`src/rtl/mi_sequencer_pkg.sv`:
```
// Shared micro-instruction definitions: MIR field positions, sequencer state
// encoding and the ROM's "undecoded" code. The micro-instruction ROM uses the
// same package so both sides agree on the field layout.
package mi_sequencer_pkg;

    localparam int MI_W    = 33;
    localparam int OPND_W  = 11;
    localparam int TIMEOUT = 15;

    // Layout: {ALU[32:29],SH[28:27],Kmx[26],MR[25],MW[24],B[23:18],C[17:12],T[11:5],A[4:0]}
    localparam int ALU_MSB  = 32;
    localparam int ALU_LSB  = 29;
    localparam int SH_MSB   = 28;
    localparam int SH_LSB   = 27;
    localparam int KMX_BIT  = 26;
    localparam int MR_BIT   = 25;
    localparam int MW_BIT   = 24;
    localparam int B_MSB    = 23;
    localparam int B_LSB    = 18;
    localparam int C_MSB    = 17;
    localparam int C_LSB    = 12;
    localparam int T_MSB    = 11;
    localparam int T_LSB    = 5;
    localparam int JUMP_BIT = 11;
    localparam int A_MSB    = 4;
    localparam int A_LSB    = 0;

    localparam logic [MI_W-1:0] MI_ILLEGAL = 33'd1;

    typedef enum logic [1:0] {
        IDLE = 2'd0,
        EXEC = 2'd1,
        MEM  = 2'd2,
        WB   = 2'd3
    } mi_state_t;

endpackage

```
`src/rtl/mi_sequencer_wait_timer.sv`:
```
// Memory wait timer: counts MEM cycles spent without mem_ready and flags the
// cycle on which the wait limit is reached. Only instantiated by mi_sequencer
// when MI_MEM_TIMEOUT_EN is defined.
module mi_sequencer_wait_timer
    import mi_sequencer_pkg::*;
#(
    parameter int LIMIT = TIMEOUT
) (
    input  logic clk,
    input  logic rst_n,
    input  logic clear,
    input  logic count_en,
    output logic expired
);

    localparam logic [3:0] LAST = 4'(LIMIT - 1);

    logic [3:0] count;

    // Counter restarts on MEM entry and advances once per unanswered MEM cycle.
    always_ff @(posedge clk or negedge rst_n) begin
        if (!rst_n) begin
            count <= 4'd0;
        end else if (clear) begin
            count <= 4'd0;
        end else if (count_en) begin
            count <= count + 4'd1;
        end
    end

    assign expired = count_en && (count == LAST);

endmodule

```
`src/rtl/mi_sequencer.sv`:
```
// Micro-instruction sequencer: captures a micro-instruction and its operand
// into the MIR, then walks EXEC / MEM handshake / WB while driving the
// datapath selects, memory strobes and PC jump. Optional memory timeout is
// enabled with the MI_MEM_TIMEOUT_EN macro.
module mi_sequencer
    import mi_sequencer_pkg::*;
(
    input  logic              clk,
    input  logic              rst_n,
    input  logic [MI_W-1:0]   mi_in,
    input  logic [OPND_W-1:0] opnd_in,
    input  logic              mi_valid,
    output logic              mi_req,
    output logic [3:0]        alu_op,
    output logic [1:0]        sh_op,
    output logic              kmx,
    output logic [4:0]        a_sel,
    output logic [5:0]        b_sel,
    output logic [5:0]        c_sel,
    output logic              c_we,
    output logic              mem_rd,
    output logic              mem_wr,
    input  logic              mem_ready,
    output logic              pc_load,
    output logic [OPND_W-1:0] pc_target,
    output logic              illegal,
    output logic              mem_err
);

    mi_state_t         state;
    logic [MI_W-1:0]   mir;
    logic [OPND_W-1:0] opnd;

    // Fields whose values are already forwarded to registered outputs at
    // capture time, plus T[5:0] reserved for the next-address sequencer.
    logic unused_mir_bits;
    assign unused_mir_bits = ^{mir[ALU_MSB:KMX_BIT], mir[B_MSB:B_LSB], mir[C_MSB:C_LSB],
                               mir[T_MSB-1:T_LSB], mir[A_MSB:A_LSB]};

    assign pc_target = opnd;

`ifdef MI_MEM_TIMEOUT_EN
    logic wait_clear;
    logic wait_en;
    logic wait_expired;
    logic mem_err_q;

    assign wait_clear = (state == EXEC);
    assign wait_en    = (state == MEM) && !mem_ready;
    assign mem_err    = mem_err_q;

    mi_sequencer_wait_timer #(
        .LIMIT (TIMEOUT)
    ) u_wait_timer (
        .clk      (clk),
        .rst_n    (rst_n),
        .clear    (wait_clear),
        .count_en (wait_en),
        .expired  (wait_expired)
    );
`else
    assign mem_err = 1'b0;
`endif

    // Sequencer FSM with all outputs registered alongside the state.
    always_ff @(posedge clk or negedge rst_n) begin
        if (!rst_n) begin
            state   <= IDLE;
            mir     <= '0;
            opnd    <= '0;
            mi_req  <= 1'b1;
            alu_op  <= 4'd0;
            sh_op   <= 2'd0;
            kmx     <= 1'b0;
            a_sel   <= 5'd0;
            b_sel   <= 6'd0;
            c_sel   <= 6'd0;
            c_we    <= 1'b0;
            mem_rd  <= 1'b0;
            mem_wr  <= 1'b0;
            pc_load <= 1'b0;
            illegal <= 1'b0;
`ifdef MI_MEM_TIMEOUT_EN
            mem_err_q <= 1'b0;
`endif
        end else begin
            illegal <= 1'b0;
            c_we    <= 1'b0;
            pc_load <= 1'b0;
`ifdef MI_MEM_TIMEOUT_EN
            mem_err_q <= 1'b0;
`endif
            case (state)
                IDLE: begin
                    if (mi_valid) begin
                        if (mi_in == MI_ILLEGAL) begin
                            illegal <= 1'b1;
                        end else begin
                            mir    <= mi_in;
                            opnd   <= opnd_in;
                            state  <= EXEC;
                            mi_req <= 1'b0;
                            alu_op <= mi_in[ALU_MSB:ALU_LSB];
                            sh_op  <= mi_in[SH_MSB:SH_LSB];
                            kmx    <= mi_in[KMX_BIT];
                            a_sel  <= mi_in[A_MSB:A_LSB];
                            b_sel  <= mi_in[B_MSB:B_LSB];
                            c_sel  <= mi_in[C_MSB:C_LSB];
                        end
                    end
                end
                EXEC: begin
                    alu_op <= 4'd0;
                    sh_op  <= 2'd0;
                    kmx    <= 1'b0;
                    a_sel  <= 5'd0;
                    b_sel  <= 6'd0;
                    if (mir[MR_BIT] || mir[MW_BIT]) begin
                        state  <= MEM;
                        mem_rd <= mir[MR_BIT];
                        mem_wr <= mir[MW_BIT];
                    end else begin
                        state   <= WB;
                        c_we    <= (c_sel != 6'd0);
                        pc_load <= mir[JUMP_BIT];
                    end
                end
                MEM: begin
                    if (mem_ready) begin
                        state   <= WB;
                        mem_rd  <= 1'b0;
                        mem_wr  <= 1'b0;
                        c_we    <= (c_sel != 6'd0);
                        pc_load <= mir[JUMP_BIT];
                    end
`ifdef MI_MEM_TIMEOUT_EN
                    else if (wait_expired) begin
                        state     <= IDLE;
                        mem_rd    <= 1'b0;
                        mem_wr    <= 1'b0;
                        c_sel     <= 6'd0;
                        mi_req    <= 1'b1;
                        mem_err_q <= 1'b1;
                    end
`endif
                end
                WB: begin
                    state  <= IDLE;
                    c_sel  <= 6'd0;
                    mi_req <= 1'b1;
                end
                default: begin
                    state <= IDLE;
                end
            endcase
        end
    end

endmodule

```
`config.mk`:
```
export PLATFORM = asap7
export DESIGN_NAME = mi_sequencer
export DESIGN_NICKNAME = d
export VERILOG_FILES = /design/src/rtl/mi_sequencer_pkg.sv /design/src/rtl/mi_sequencer_wait_timer.sv /design/src/rtl/mi_sequencer.sv
export SDC_FILE = /design/constraint.sdc
export NUM_CORES = 1
export LEC_CHECK = 0
export CAP_MARGIN = 15
export CORE_ASPECT_RATIO = 0.8
export CORE_MARGIN = 1
export CORE_UTILIZATION = 57
export CORNER = TC
export DETAILED_ROUTE_END_ITERATION = 16
export DONT_BUFFER_PORTS = 1
export HOLD_SLACK_MARGIN = 8.0
export PLACE_DENSITY = 0.78
export SLEW_MARGIN = 20
export SYNTH_ARGS = -nofsm -noshare
export SYNTH_HDL_FRONTEND = slang
export SYNTH_SLANG_ARGS = --single-unit
```
`constraint.sdc`:
```
# times in ps, capacitances in fF
create_clock -name clk -period 280 [get_ports clk]
set_input_delay 56 -clock clk [delete_from_list [all_inputs] [get_ports clk]]
set_output_delay 56 -clock clk [all_outputs]
set_load 2 [all_outputs]
```
* Yosys cells after proc, flatten, opt, wreduce, memory -nomap -nowiden
Cells that the tools add are included.
Widths: inputs -> output; s select.
** Operators by class
- Add/sub/neg operators :: 0
- $lt $le $gt $ge :: 0
- Multiply operators :: 0
- Reduce and logical (&&, ||, !) cells :: 11
- Shifts and indexed selects :: 0
- Eq/ne operators :: 8
- Divide/modulo/power cells :: 0
- Mux-type cells :: 40
- Bitwise operators :: 1
** Operators by type and width (count)
- $eq 33x1->1 const B :: 1
- $mux 6 :: 4
- $pmux 6 s2 :: 2
- $mux 1 :: 15
- $reduce_and 3->1 :: 5
- $pmux 1 s2 :: 6
- $mux 2 :: 5
- $mux 5 :: 2
- $pmux 5 s2 :: 1
- $mux 4 :: 2
- $ne 2x2->1 const B :: 4
- $pmux 2 s4 :: 1
- $pmux 4 s2 :: 1
- $reduce_bool 2->1 :: 3
- $reduce_bool 6->1 :: 1
- $eq 2x2->1 const B :: 2
- $pmux 2 s2 :: 1
- $eq 2x1->1 const B :: 1
- $logic_not 2->1 :: 1
- $logic_or 1x1->1 :: 1
- $not 1->1 :: 1
** Word-level totals
- Latch bits :: 0
- Bits in read-only memories :: 0
- Register bits :: 69
- Memory bits (writable) :: 0
- Memories kept :: 0
- Output and inout port bits :: 42
- Word-level logic and storage cells :: 75

* Depth between registers and ports, before layout
Gate-level depths: netlist of run 1.
- Depth after elaboration :: 4
- Depth in mapped cells :: 7

* Worst setup path after synthesis of run 1
No wires, ideal clock.
- Path type :: input to register
- Start :: input port mi_in[31]
- End :: register mir[25]
- Path buffers :: 2
- Arrival :: 266.0 ps
- Library setup time :: 28.6 ps
- Path slack :: -14.5 ps
- Stages :: 7
- Cell sequence :: OR4x1 OR5x1 OR3x1 OA21x2 BUFx6f BUFx6f OAI21x1
** Between the ends
- Cells in the longest elaborated chain, start to end :: 3
** RTL lines
- from (decl) :: line mi_sequencer.sv:10 : input logic [MI_W-1:0] mi_in,
- $eq 33x1->1 :: line mi_sequencer.sv:96 : if (mi_in == MI_ILLEGAL) begin
- $not 1->1 (no source line)
- $reduce_and 3->1 (no source line)
- to (signal assigned) :: line mi_sequencer.sv:99 : mir <= mi_in;
- to (decl) :: line mi_sequencer.sv:31 : logic [MI_W-1:0] mir;
No other way between the ends.
A chain may end at the register's enable or synchronous reset.

* Worst setup path after layout of run 1
- Start :: register state[0]
- End :: register c_sel[5]
** Between the ends
- Cells in the longest elaborated chain, start to end :: 3
- Elaborated cells between the ends (all ways) :: 7
- Those cells by class :: eq/ne (3); mux (1); reduce/logical (3)
** RTL lines
- from (decl) :: line mi_sequencer.sv:30 : mi_state_t state;
- from (signal assigned) :: line mi_sequencer.sv:68 : state <= IDLE;
- from (signal assigned) :: line mi_sequencer.sv:101 : state <= EXEC;
- from (signal assigned) :: line mi_sequencer.sv:119 : state <= MEM;
- $eq 2x2->1 / $logic_not 2->1 (equally long branches) :: line mi_sequencer.sv:93 : case (state)
- $reduce_bool 2->1 (no source line) / $ne 2x2->1 (equally long branches)
- $reduce_and 3->1 (no source line)
- to (signal assigned) :: line mi_sequencer.sv:108 : c_sel <= mi_in[C_MSB:C_LSB];
- to (decl) :: line mi_sequencer.sv:19 : output logic [5:0] c_sel,
Several ways; a longest one is shown, not always the timed one.

==> results by group, run 1 <==
Placement
  • Pre-CTS WS: 3.73 ps
  • I/O Buffers: 0
  • Gp weighted congestion: approximately 0.53
  • Post-DP HPWL: just over 600 um
  • Placed cells: about 360

Yosys
  • Top post-synthesis cells by area: DFFASRHQNx1, AO221x1, AND3x1, INVx1, AND2x2
  • Sequential area share after synthesis: 0.460
  • Syn_area_per_cell: approximately 0.14 sq um
  • Synth warn: 1
  • Ys async rst share: 1.00
  • Cell Area, Synth: ~38 sq um
  • Post-synth top area share: 0.460
  • Distinct cells, synth: 28
  • Largest area contributor in the netlist: DFFASRHQNx1
  • Post-Syn Instances: 272
  • Main flop type after synthesis: DFFASRHQNx1
  • #FFs+latches synth: 46

Route
  • DRT Pass-1 Iters: 4
  • Routed Antenna Nets: 0
  • DR WL M3: 366 um
  • Via count: 2973
  • Routed WL: 831 um
  • M2 Wirelength: around 270 um
  • Initial drt markers: 126
  • M4 wire len: 126 um
  • Routed len/inst: 2.03 um
  • DR DRC count: 0
  • Vias/cell: 7.27

Finish
  • Commonest non-fill, non-tap cell in the layout: INVx1
  • Most frequent cells in the layout: INVx1, BUFx2, DFFASRHQNx1, TIEHIx1, AND3x1
  • Share of cells above drive strength 1: 0.246
  • Final Net Count: 404
  • Area delta synth->final: 17.1%
  • Antenna diode count: 0
  • Post-route core utilization: 0.697
  • Final std cells w/o fill: 409

Flow run
  • Max_cap viols: 0

Floorplanning
  • DIE AREA: approximately 100 sq um
  • CORE AREA: 63.7 sq um
  • Initial core utilization: 0.595
  • Row Count: 26
  • Ports: 90
  • Die W: 11.1 um
  • Die Height: 9.29 um

Power
  • LEAKAGE: 28.1 nW
  • Pint: just over 500 uW
  • Switching power share of the total: 0.414
  • Seq pwr share: 0.409
  • Psw: 366 uW
  • Comb pwr share: 0.492
  • Peak supply drop: 5940 uV
  • Clk pwr share: 0.099
  • Pwr dens: 19900 nW/um^2

Timing
  • Relative slew margins: 0.376
  • Worst Max-Slew Pin Slew: ~200 ps
  • Final Hold Violating Endpoints: 0
  • Final period util: 0.898
  • Peak Freq: 3970 MHz
  • Worst Skew: 6.63 ps
  • Final setup fails: 0
  • Final Max Tran Viols: 0
  • Final setup margin: 28.4 ps
  • RSZ-0062 raised after global routing: false
  • Final min period: 252 ps
  • Sum Neg Setup Slack: 0 ps

Min path
  • Hold path startpoint: mi_valid
  • HP Class: in2reg
  • Hold path depth: 2
  • Hold EP: sh_op[0]

Clock tree
  • Post-CTS resize count: 0
  • CTS root buffer: BUFx2
  • Clock Path Buffers: 2
  • # H-tree levels: 2
  • Worst-path clk slew: 42 ps
  • Post-CTS Repair Setup Buffers: 0
  • Cts bufs inserted: 5
  • Sink Count: 46
  • Latest clock arrival within the worst-skew pair: approximately 56 ps
  • TritonCTS clock tree: built

Global routing
  • Total GRT Usage: 0.0962
  • Overflow after GRT: 0
  • Pin count of the biggest net entering global routing: 47
  • Vias in the first global route: roughly 2600
  • First-pass GRT wire length: 1280 um

Critical path
  • Reg2reg setup slack: 28 ps
  • Critical Path End Type: register
  • Critical R2R Launch: state[0]
  • Worst reg2reg endpoint: c_sel[5]
  • Crit path arrival time: 291 ps
  • Critical path data required time: 319 ps
  • Setup CP Type: reg2reg
  • CP Max Fanout: 13
  • Startpoint Class: register
  • Path depth of the worst reg2reg path: 4

Status
  • Status: completed
per-layer routing:
metal	share of wire	vias up	global-route usage
M1	-	1055	-
M2	0.32	1555	0.211
M3	0.44	293	0.170
M4	0.15	70	0.0471
M5	0.082	0	0.0495
M6	0	0	0
M7	0	-	0
synthesized netlist by cell type (5+ instances only):
master        n
AND2x2       22
BUFx2        14
DFFASRHQNx1  46
AND3x1       37
AO21x1       15
NAND2x1      14
OR3x1         6
OR4x1         6
NOR2x1        5
OAI22x1      12
INVx1        50
AO221x1      23
power groups by stage:
stage	Combinational (mW)	Sequential, mW	Clock (mW)
4_1_cts	0.429	0.361	0.0889
3_5_place_dp	0.418	0.368	0
3_3_place_gp	0.413	0.366	0
6_report	0.434	0.361	0.0871
5_1_grt	0.454	0.366	0.0946
2_1_floorplan	0.389	0.358	0
flip-flops by register name (all words and copies together) (netlist names):
| signal | flops |
|---|---|
| mi_req | 1 |
| mem_wr | 1 |
| state | 2 |
| c_sel | 6 |
| b_sel | 6 |
| mem_rd | 1 |
| pc_target | 11 |
| a_sel | 5 |
| c_we | 1 |
| illegal | 1 |
| alu_op | 4 |
| mir | 3 |
| sh_op | 2 |
| kmx | 1 |
| pc_load | 1 |
worst max path at each step:
stage / cells after the start / endpoint / from
3_5_place_dp: 6 / mir[24] / mi_in[28]
3_3_place_gp: 6 / mir[24] / mi_in[28]
5_1_grt: 4 / c_sel[5] / state[0]
4_1_cts: 4 / c_sel[5] / state[0]
6_report: 4 / c_sel[5] / state[0]
2_1_floorplan: 7 / mir[25] / mi_in[28]
worst max-delay path: stages (launching register included):
cell and delay, ps:
DFFASRHQNx1 78, BUFx3 37, AND2x2 35, NAND2x1 39, AO221x1 44
repair_timing:
| item | 4_1_cts | 5_1_grt |
|---|---|---|
| setup endpoints to repair | 0 | 0 |
| hold buffers | 25 | 15 |
| endpoints found under the hold margin | 70 | 12 |
stage by stage:
| step | power [mW] | instance area (sq um) | hold WS [ps] |
|---|---|---|---|
| after floorplan | 0.748 | 40.0 | 29.3 |
| after global placement | 0.780 | 40.9 | 35.7 |
| after detailed placement | 0.786 | 40.9 | 35.6 |
| after CTS | 0.879 | 43.3 | 9.16 |
| after global routing | 0.915 | 44.4 | 7.53 |
| final | 0.882 | 44.4 | 11.9 |
final cells by class:
type,count,area [sq um]
fillers,356,19.3
flip-flops and latches,46,17.4
multi-input cells,156,16.5
repair buffers,50,4.08
inverters,50,2.19
tie cells,47,2.06
well taps,52,1.52
clock buffers,7,0.510
clock inverters,1,0.0729
cell families after synthesis:
group	Yosys count	synth area share
buf+inv	68	0.102
xor+xnor	1	0.00423
other cells	2	0.00231
flops	46	0.460
compound gates	58	0.200
simple gates	97	0.232
(Power assumes the default switching activity.)
==> run 2: changes to the inputs <==
Settings changed: RECOVER_POWER from default to 100, SYNTH_HIERARCHICAL from default to 1, SYNTH_MINIMUM_KEEP_SIZE from default to 0.
==> run 2 against run 1 <==
  * Utilization is 0.30 points lower
  * Register-to-register slack worse by 10 ps
  * Non-clock buffer count is the same
  * Combinational power decreased by 1%
  * Worst hold slack is essentially flat
  * Highest routed layer unchanged
  * Largest power group unchanged
  * Clock skew fell by 0.069 ps
  * Clock-buffer cell count stayed put
  * Sequential share of layout area increased by 0.17 points
==> results by group, run 2 <==
Clock tree
  • TritonCTS clock tree: built
  • Cts bufs inserted: 5 (unchanged)
  • Post-CTS resize count: 0 (unchanged)
  • Sink Count: 46 (unchanged)
  • Worst-path clk slew: 42 ps (about the same)
  • CTS root buffer: BUFx2
  • Post-CTS Repair Setup Buffers: 0 (unchanged)
  • # H-tree levels: 2 (unchanged)
  • Latest clock arrival within the worst-skew pair: 56 ps (about the same)
  • Clock Path Buffers: 2 (unchanged)

Critical path
  • Path depth of the worst reg2reg path: 4 (unchanged)
  • Crit path arrival time: 301 ps (+10 ps)
  • Critical Path End Type: register
  • Startpoint Class: register
  • Reg2reg setup slack: 18 ps (-10 ps)
  • Worst reg2reg endpoint: c_sel[5]
  • Critical R2R Launch: state[0]
  • CP Max Fanout: 13 (unchanged)
  • Critical path data required time: 319 ps (about the same)
  • Setup CP Type: reg2reg

Route
  • Initial drt markers: 134 (+6.3%)
  • Routed len/inst: 2.04 um (+0.48%)
  • Vias/cell: 7.31 (+0.57%)
  • DRT Pass-1 Iters: 4 (unchanged)
  • DR DRC count: 0 (unchanged)
  • Via count: 2990 (+0.57%)
  • Routed WL: 835 um (+0.48%)
  • Routed Antenna Nets: 0 (unchanged)

Status
  • Status: completed

Yosys
  • Largest area contributor in the netlist: DFFASRHQNx1
  • Count leader, synth: INVx1
  • Post-Syn Instances: 272 (unchanged)
  • Synth warn: 32 (+31)
  • Main flop type after synthesis: DFFASRHQNx1
  • Post-synth top area share: 0.460 (unchanged)
  • Syn_area_per_cell: 0.139 sq um (unchanged)
  • #FFs+latches synth: 46 (unchanged)
  • Synth cell count leaders: INVx1, DFFASRHQNx1, AND3x1
  • Sequential area share after synthesis: 0.460 (unchanged)
  • Distinct cells, synth: 28 (unchanged)
  • Cell Area, Synth: 37.9 sq um (unchanged)
  • Top post-synthesis cells by area: DFFASRHQNx1, AO221x1, AND3x1, INVx1, AND2x2
  • Ys async rst share: 1.00 (unchanged)

Finish
  • Post-route core utilization: 0.694 (-0.00298)
  • Area delta synth->final: 16.6%
  • Filler Cells Inserted: 362 (+1.7%)
  • Max reg flops: 11 (unchanged)
  • Final Net Count: 404 (unchanged)
  • Commonest non-fill, non-tap cell in the layout: BUFx2
  • Antenna diode count: 0 (unchanged)
  • Most frequent cells in the layout: BUFx2, INVx1, DFFASRHQNx1, TIEHIx1, AND3x1
  • Share of cells above drive strength 1: 0.246 (unchanged)

Global routing
  • Overflow after GRT: 0 (unchanged)
  • First-pass GRT wire length: 1280 um (unchanged)
  • Vias in the first global route: 2607 (unchanged)
  • Total GRT Usage: 0.0962 (unchanged)
  • Pin count of the biggest net entering global routing: 47 (unchanged)

Timing
  • Sum Neg Setup Slack: 0 ps (unchanged)
  • RSZ-0062 raised after global routing: false
  • Relative slew margins: 0.379 (+0.00340)
  • Final Hold Violating Endpoints: 0 (unchanged)
  • Final Max Tran Viols: 0 (unchanged)
  • WHS: 11.9 ps (+0.0149 ps)
  • Worst Max-Slew Pin Slew: 199 ps (-1.09 ps)
  • Final period util: 0.935 (+0.0361)
  • Final min period: 262 ps (+10.1 ps)
  • Final setup fails: 0 (unchanged)
  • Worst Skew: 6.56 ps (-0.0688 ps)
  • Peak Freq: 3820 MHz (-3.9%)

Floorplanning
  • DIE AREA: 103 sq um (unchanged)
  • CORE AREA: 63.7 sq um (unchanged)
  • Die Height: 9.29 um (unchanged)
  • Ports: 90 (unchanged)
  • Initial core utilization: 0.595 (unchanged)
  • Die W: 11.1 um (unchanged)
  • Row Count: 26 (unchanged)

Placement
  • I/O Buffers: 0 (unchanged)
  • Post-DP HPWL: 612 um (unchanged)
  • Gp weighted congestion: 0.529 (unchanged)

Min path
  • HP Class: in2reg
  • Hold path startpoint: mi_valid
  • Hold EP: a_sel[3]
  • Hold path depth: 2 (unchanged)

Power
  • Total power: 876 uW (-0.72%)
  • LEAKAGE: 27.6 nW (-1.8%)
  • Pwr dens: 19800 nW/um^2 (-0.30%)
  • Peak supply drop: 5230 uV (-12%)

Flow run
  • Max_cap viols: 0 (unchanged)
==> run 2: report_power, final <==
part	total (mW)	switching (mW)	leakage (nW)	internal, mW
clock network	0.0871	0.0604	0.554	0.0267
logic	0.428	0.248	19.5	0.179
registers	0.361	0.0560	7.56	0.305
total	0.876	0.365	27.6	0.511
==> run 2: through the flow <==
step	worst slack (ps)	std cells	area (sq um)
finish	18.3	409	44.2
global route	14.3	409	44.2
CTS	32.1	394	43.3
detailed placement	3.73	361	40.9
global placement	4.25	361	40.9
floorplan	-2.34	317	40.0
==> run 2: repair_timing <==
action,CTS,global route
setup endpoints to repair,0,0
endpoints found under the hold margin,70,12
hold buffers,25,15
==> run 2: layout make-up <==
| class | instances | area, sq um | share of cell area |
|---|---|---|---|
| Multi-Input combinational cell | 156 | 16.5 | 0.374 |
| Sequential cell | 46 | 17.4 | 0.395 |
| Inverter | 50 | 2.19 | 0.0495 |
| Tap cell | 52 | 1.52 | 0.0343 |
| Clock buffer | 7 | 0.510 | 0.0115 |
| Tie cell | 47 | 2.06 | 0.0465 |
| Timing Repair Buffer | 50 | 3.89 | 0.0881 |
| Clock inverter | 1 | 0.0729 | 0.00165 |
==> run 2: cell families (layout without fill, tap and decap cells) <==
family                 Yosys count  in the layout  share of synthesized area
flip-flops                      46             46                      0.460
buffers and inverters           68            108                      0.102
XOR/XNOR                         1              1                    0.00423
other                            2             47                    0.00231
AND/OR/NAND/NOR                 97             97                      0.232
AO/OA/AOI/OAI                   58             58                      0.200
==> run 2: worst max-delay path, stage by stage, from the launching register on <==
cell and delay (ps):
DFFASRHQNx1 77, BUFx2 42, AND2x2 39, NAND2x1 39, AO221x1 44
==> run 2: worst max-delay path by stage <==
stage               cells past startpoint  endpoint  slack (ps)       from
detailed placement                      6   mir[24]           4  mi_in[28]
global route                            4  c_sel[5]          14   state[0]
global placement                        6   mir[24]           4  mi_in[28]
finish                                  4  c_sel[5]          18   state[0]
CTS                                     4  c_sel[5]          32   state[0]
floorplan                               7   mir[25]          -2  mi_in[28]
==> run 2: layer usage <==
layer  track usage  vias up  wire, um
M7               0        -         0
M4          0.0471       71       128
M1               -     1055         -
M5          0.0495        0        69
M6               0        0         0
M3           0.170      295       370
M2           0.211     1569       267
==> run 3: changes to the inputs <==
Settings changed: CTS_CLUSTER_SIZE from default to 25, PLACE_DENSITY 0.78 to default, PLACE_DENSITY_LB_ADDON from default to 0.25, SETUP_SLACK_MARGIN from default to 40.0.
==> run 3 against run 2 <==
  * Final area is 0.82% lower
  * Wire length shrank 0.12%
  * Global-route usage is 0.42 points higher
  * Critical path type unchanged
  * Non-clock buffer count fell by 10
  * First-iteration DRC count increased by 13%
  * Sequential cell count did not move
  * Register-to-register slack better by 19 ps
  * Highest routed layer unchanged
  * Clock power grew 25%
  * Sequential power hardly changed
  * Power increased by 3.1%
  * Die area stayed put
==> results by group, run 3 (synthesis gave the netlist of run 2 again) <==
Floorplanning
  • DIE AREA: 103 sq um (unchanged)
  • Row Count: 26 (unchanged)
  • Initial core utilization: 0.595 (unchanged)
  • Ports: 90 (unchanged)
  • CORE AREA: 63.7 sq um (unchanged)
  • Die W: 11.1 um (unchanged)
  • Die Height: 9.29 um (unchanged)

Critical path
  • Critical Path End Type: register
  • Setup CP Type: reg2reg
  • CP Max Fanout: 18 (+5)
  • Crit path arrival time: 282 ps (-19 ps)
  • Critical path data required time: 319 ps (about the same)
  • Startpoint Class: register

Clock tree
  • Latest clock arrival within the worst-skew pair: 55 ps (about the same)
  • Cts bufs inserted: 5 (unchanged)
  • CTS root buffer: BUFx2
  • Clock Path Buffers: 2 (unchanged)
  • # H-tree levels: 2 (unchanged)
  • Worst-path clk slew: 38 ps (-3 ps)
  • TritonCTS clock tree: built
  • Sink Count: 46 (unchanged)

Timing
  • Final Hold Violating Endpoints: 0 (unchanged)
  • WHS: 11.6 ps (-0.355 ps)
  • Final setup fails: 0 (unchanged)
  • Final min period: 243 ps (-18.8 ps)
  • Worst Skew: 4.88 ps (-1.68 ps)
  • Peak Freq: 4120 MHz (+7.7%)
  • Final Max Tran Viols: 0 (unchanged)
  • Relative slew margins: 0.337 (-0.0421)
  • Final period util: 0.867 (-0.0672)
  • RSZ-0062 raised after global routing: false
  • Worst Max-Slew Pin Slew: 212 ps (+13.5 ps)

Global routing
  • Pin count of the biggest net entering global routing: 47 (unchanged)
  • Overflow after GRT: 0 (unchanged)
  • Vias in the first global route: 2695 (+3.4%)
  • First-pass GRT wire length: 1320 um (+3.8%)
  • Total GRT Usage: 0.100 (+0.00423)

Power
  • Seq pwr share: 0.399 (-0.013)
  • Peak supply drop: 6220 uV (+19%)
  • Pwr dens: 20600 nW/um^2 (+4.0%)
  • Pint: 537 uW (+5.2%)
  • Switching power share of the total: 0.405 (-0.0122)
  • Total power: 903 uW (+3.1%)
  • Clk pwr share: 0.120 (+0.020)
  • LEAKAGE: 27.6 nW (about the same)
  • Psw: 365 uW (about the same)
  • Comb pwr share: 0.480 (-0.009)

Route
  • Via count: 2886 (-3.5%)
  • Initial drt markers: 152 (+13%)
  • DRT Pass-1 Iters: 4 (unchanged)
  • Routed Antenna Nets: 0 (unchanged)
  • Vias/cell: 7.23 (-1.1%)
  • Routed WL: 834 um (-0.12%)
  • DR DRC count: 0 (unchanged)
  • Routed len/inst: 2.09 um (+2.4%)

Finish
  • Post-route core utilization: 0.688 (-0.00572)
  • Final std cells w/o fill: 399 (-2.4%)
  • Most frequent cells in the layout: INVx1, DFFASRHQNx1, TIEHIx1
  • Antenna diode count: 0 (unchanged)
  • Final Net Count: 394 (-2.5%)
  • Max reg flops: 11 (unchanged)
  • Share of cells above drive strength 1: 0.225 (-0.0217)
  • Filler Cells Inserted: 330 (-8.8%)
  • Area delta synth->final: 15.7%
  • Commonest non-fill, non-tap cell in the layout: INVx1

Placement
  • Gp weighted congestion: 0.561 (+6.1%)
  • I/O Buffers: 0 (unchanged)
  • Post-DP HPWL: 618 um (+0.96%)
  • Placed cells: 362 (+0.28%)

Status
  • Status: completed

Min path
  • HP Class: in2reg

Flow run
  • Max_cap viols: 0 (unchanged)
==> run 3: power by group through the flow <==
stage	combinational, mW	clock [mW]	sequential [mW]
6_report	0.433	0.109	0.360
5_1_grt	0.455	0.115	0.365
4_1_cts	0.429	0.109	0.360
3_5_place_dp	0.414	0	0.368
3_3_place_gp	0.406	0	0.367
2_1_floorplan	0.390	0	0.358
==> run 3: worst paths after layout <==
kind                              start           end  slack (ps)  depth (start not counted)
max                            state[1]      a_sel[2]          37                          4
min reg2reg                pc_target[9]  pc_target[9]          56                          1
min in group asynchronous         rst_n  pc_target[7]          27                          1
min                           mi_in[14]      c_sel[2]          12                          2
max reg2reg                    state[1]      a_sel[2]          37                          4
max in group asynchronous         rst_n        mi_req         156                          1
==> run 3: layout make-up <==
cell class	count	area, sq um	share of cell area
repair buffers	40	3.21	0.0732
tie cells	47	2.06	0.0469
multi-input cells	156	16.6	0.379
inverters	50	2.19	0.0499
flip-flops and latches	46	17.4	0.398
clock buffers	8	0.816	0.0186
well taps	52	1.52	0.0346
==> run 3: critical path: stages, from the launching register on <==
cell	delay, ps
DFFASRHQNx1	86
INVx1	32
BUFx2	47
AO221x1	41
AO21x1	18
==> run 3: metrics by stage <==
step / setup TNS, ps / setup WS, ps / area [sq um]
final: 0 / 37.1 / 43.8
after global routing: 0 / 31.4 / 43.8
after CTS: 0 / 43.3 / 43.6
after detailed placement: 0 / 1.74 / 40.9
after global placement: 0 / 3.22 / 40.9
after floorplan: -13.3 / -2.00 / 40.0
==> run 3: timing repair <==
| item | 4_1_cts | 5_1_grt |
|---|---|---|
| pin swaps | 0 | 0 |
| endpoints found under the setup margin | 6 | 6 |
| hold buffers | 25 | 1 |
| setup buffers | 1 | 2 |
| gates resized for setup | 0 | 2 |
| endpoints found under the hold margin | 70 | 1 |
==> run 3: per-layer routing <==
layer	GRT usage	up-vias	wire length [um]
M1	-	1035	-
M2	0.211	1487	245
M3	0.184	288	373
M4	0.0405	76	130
M5	0.0617	0	84
M6	0	0	0
M7	0	-	0
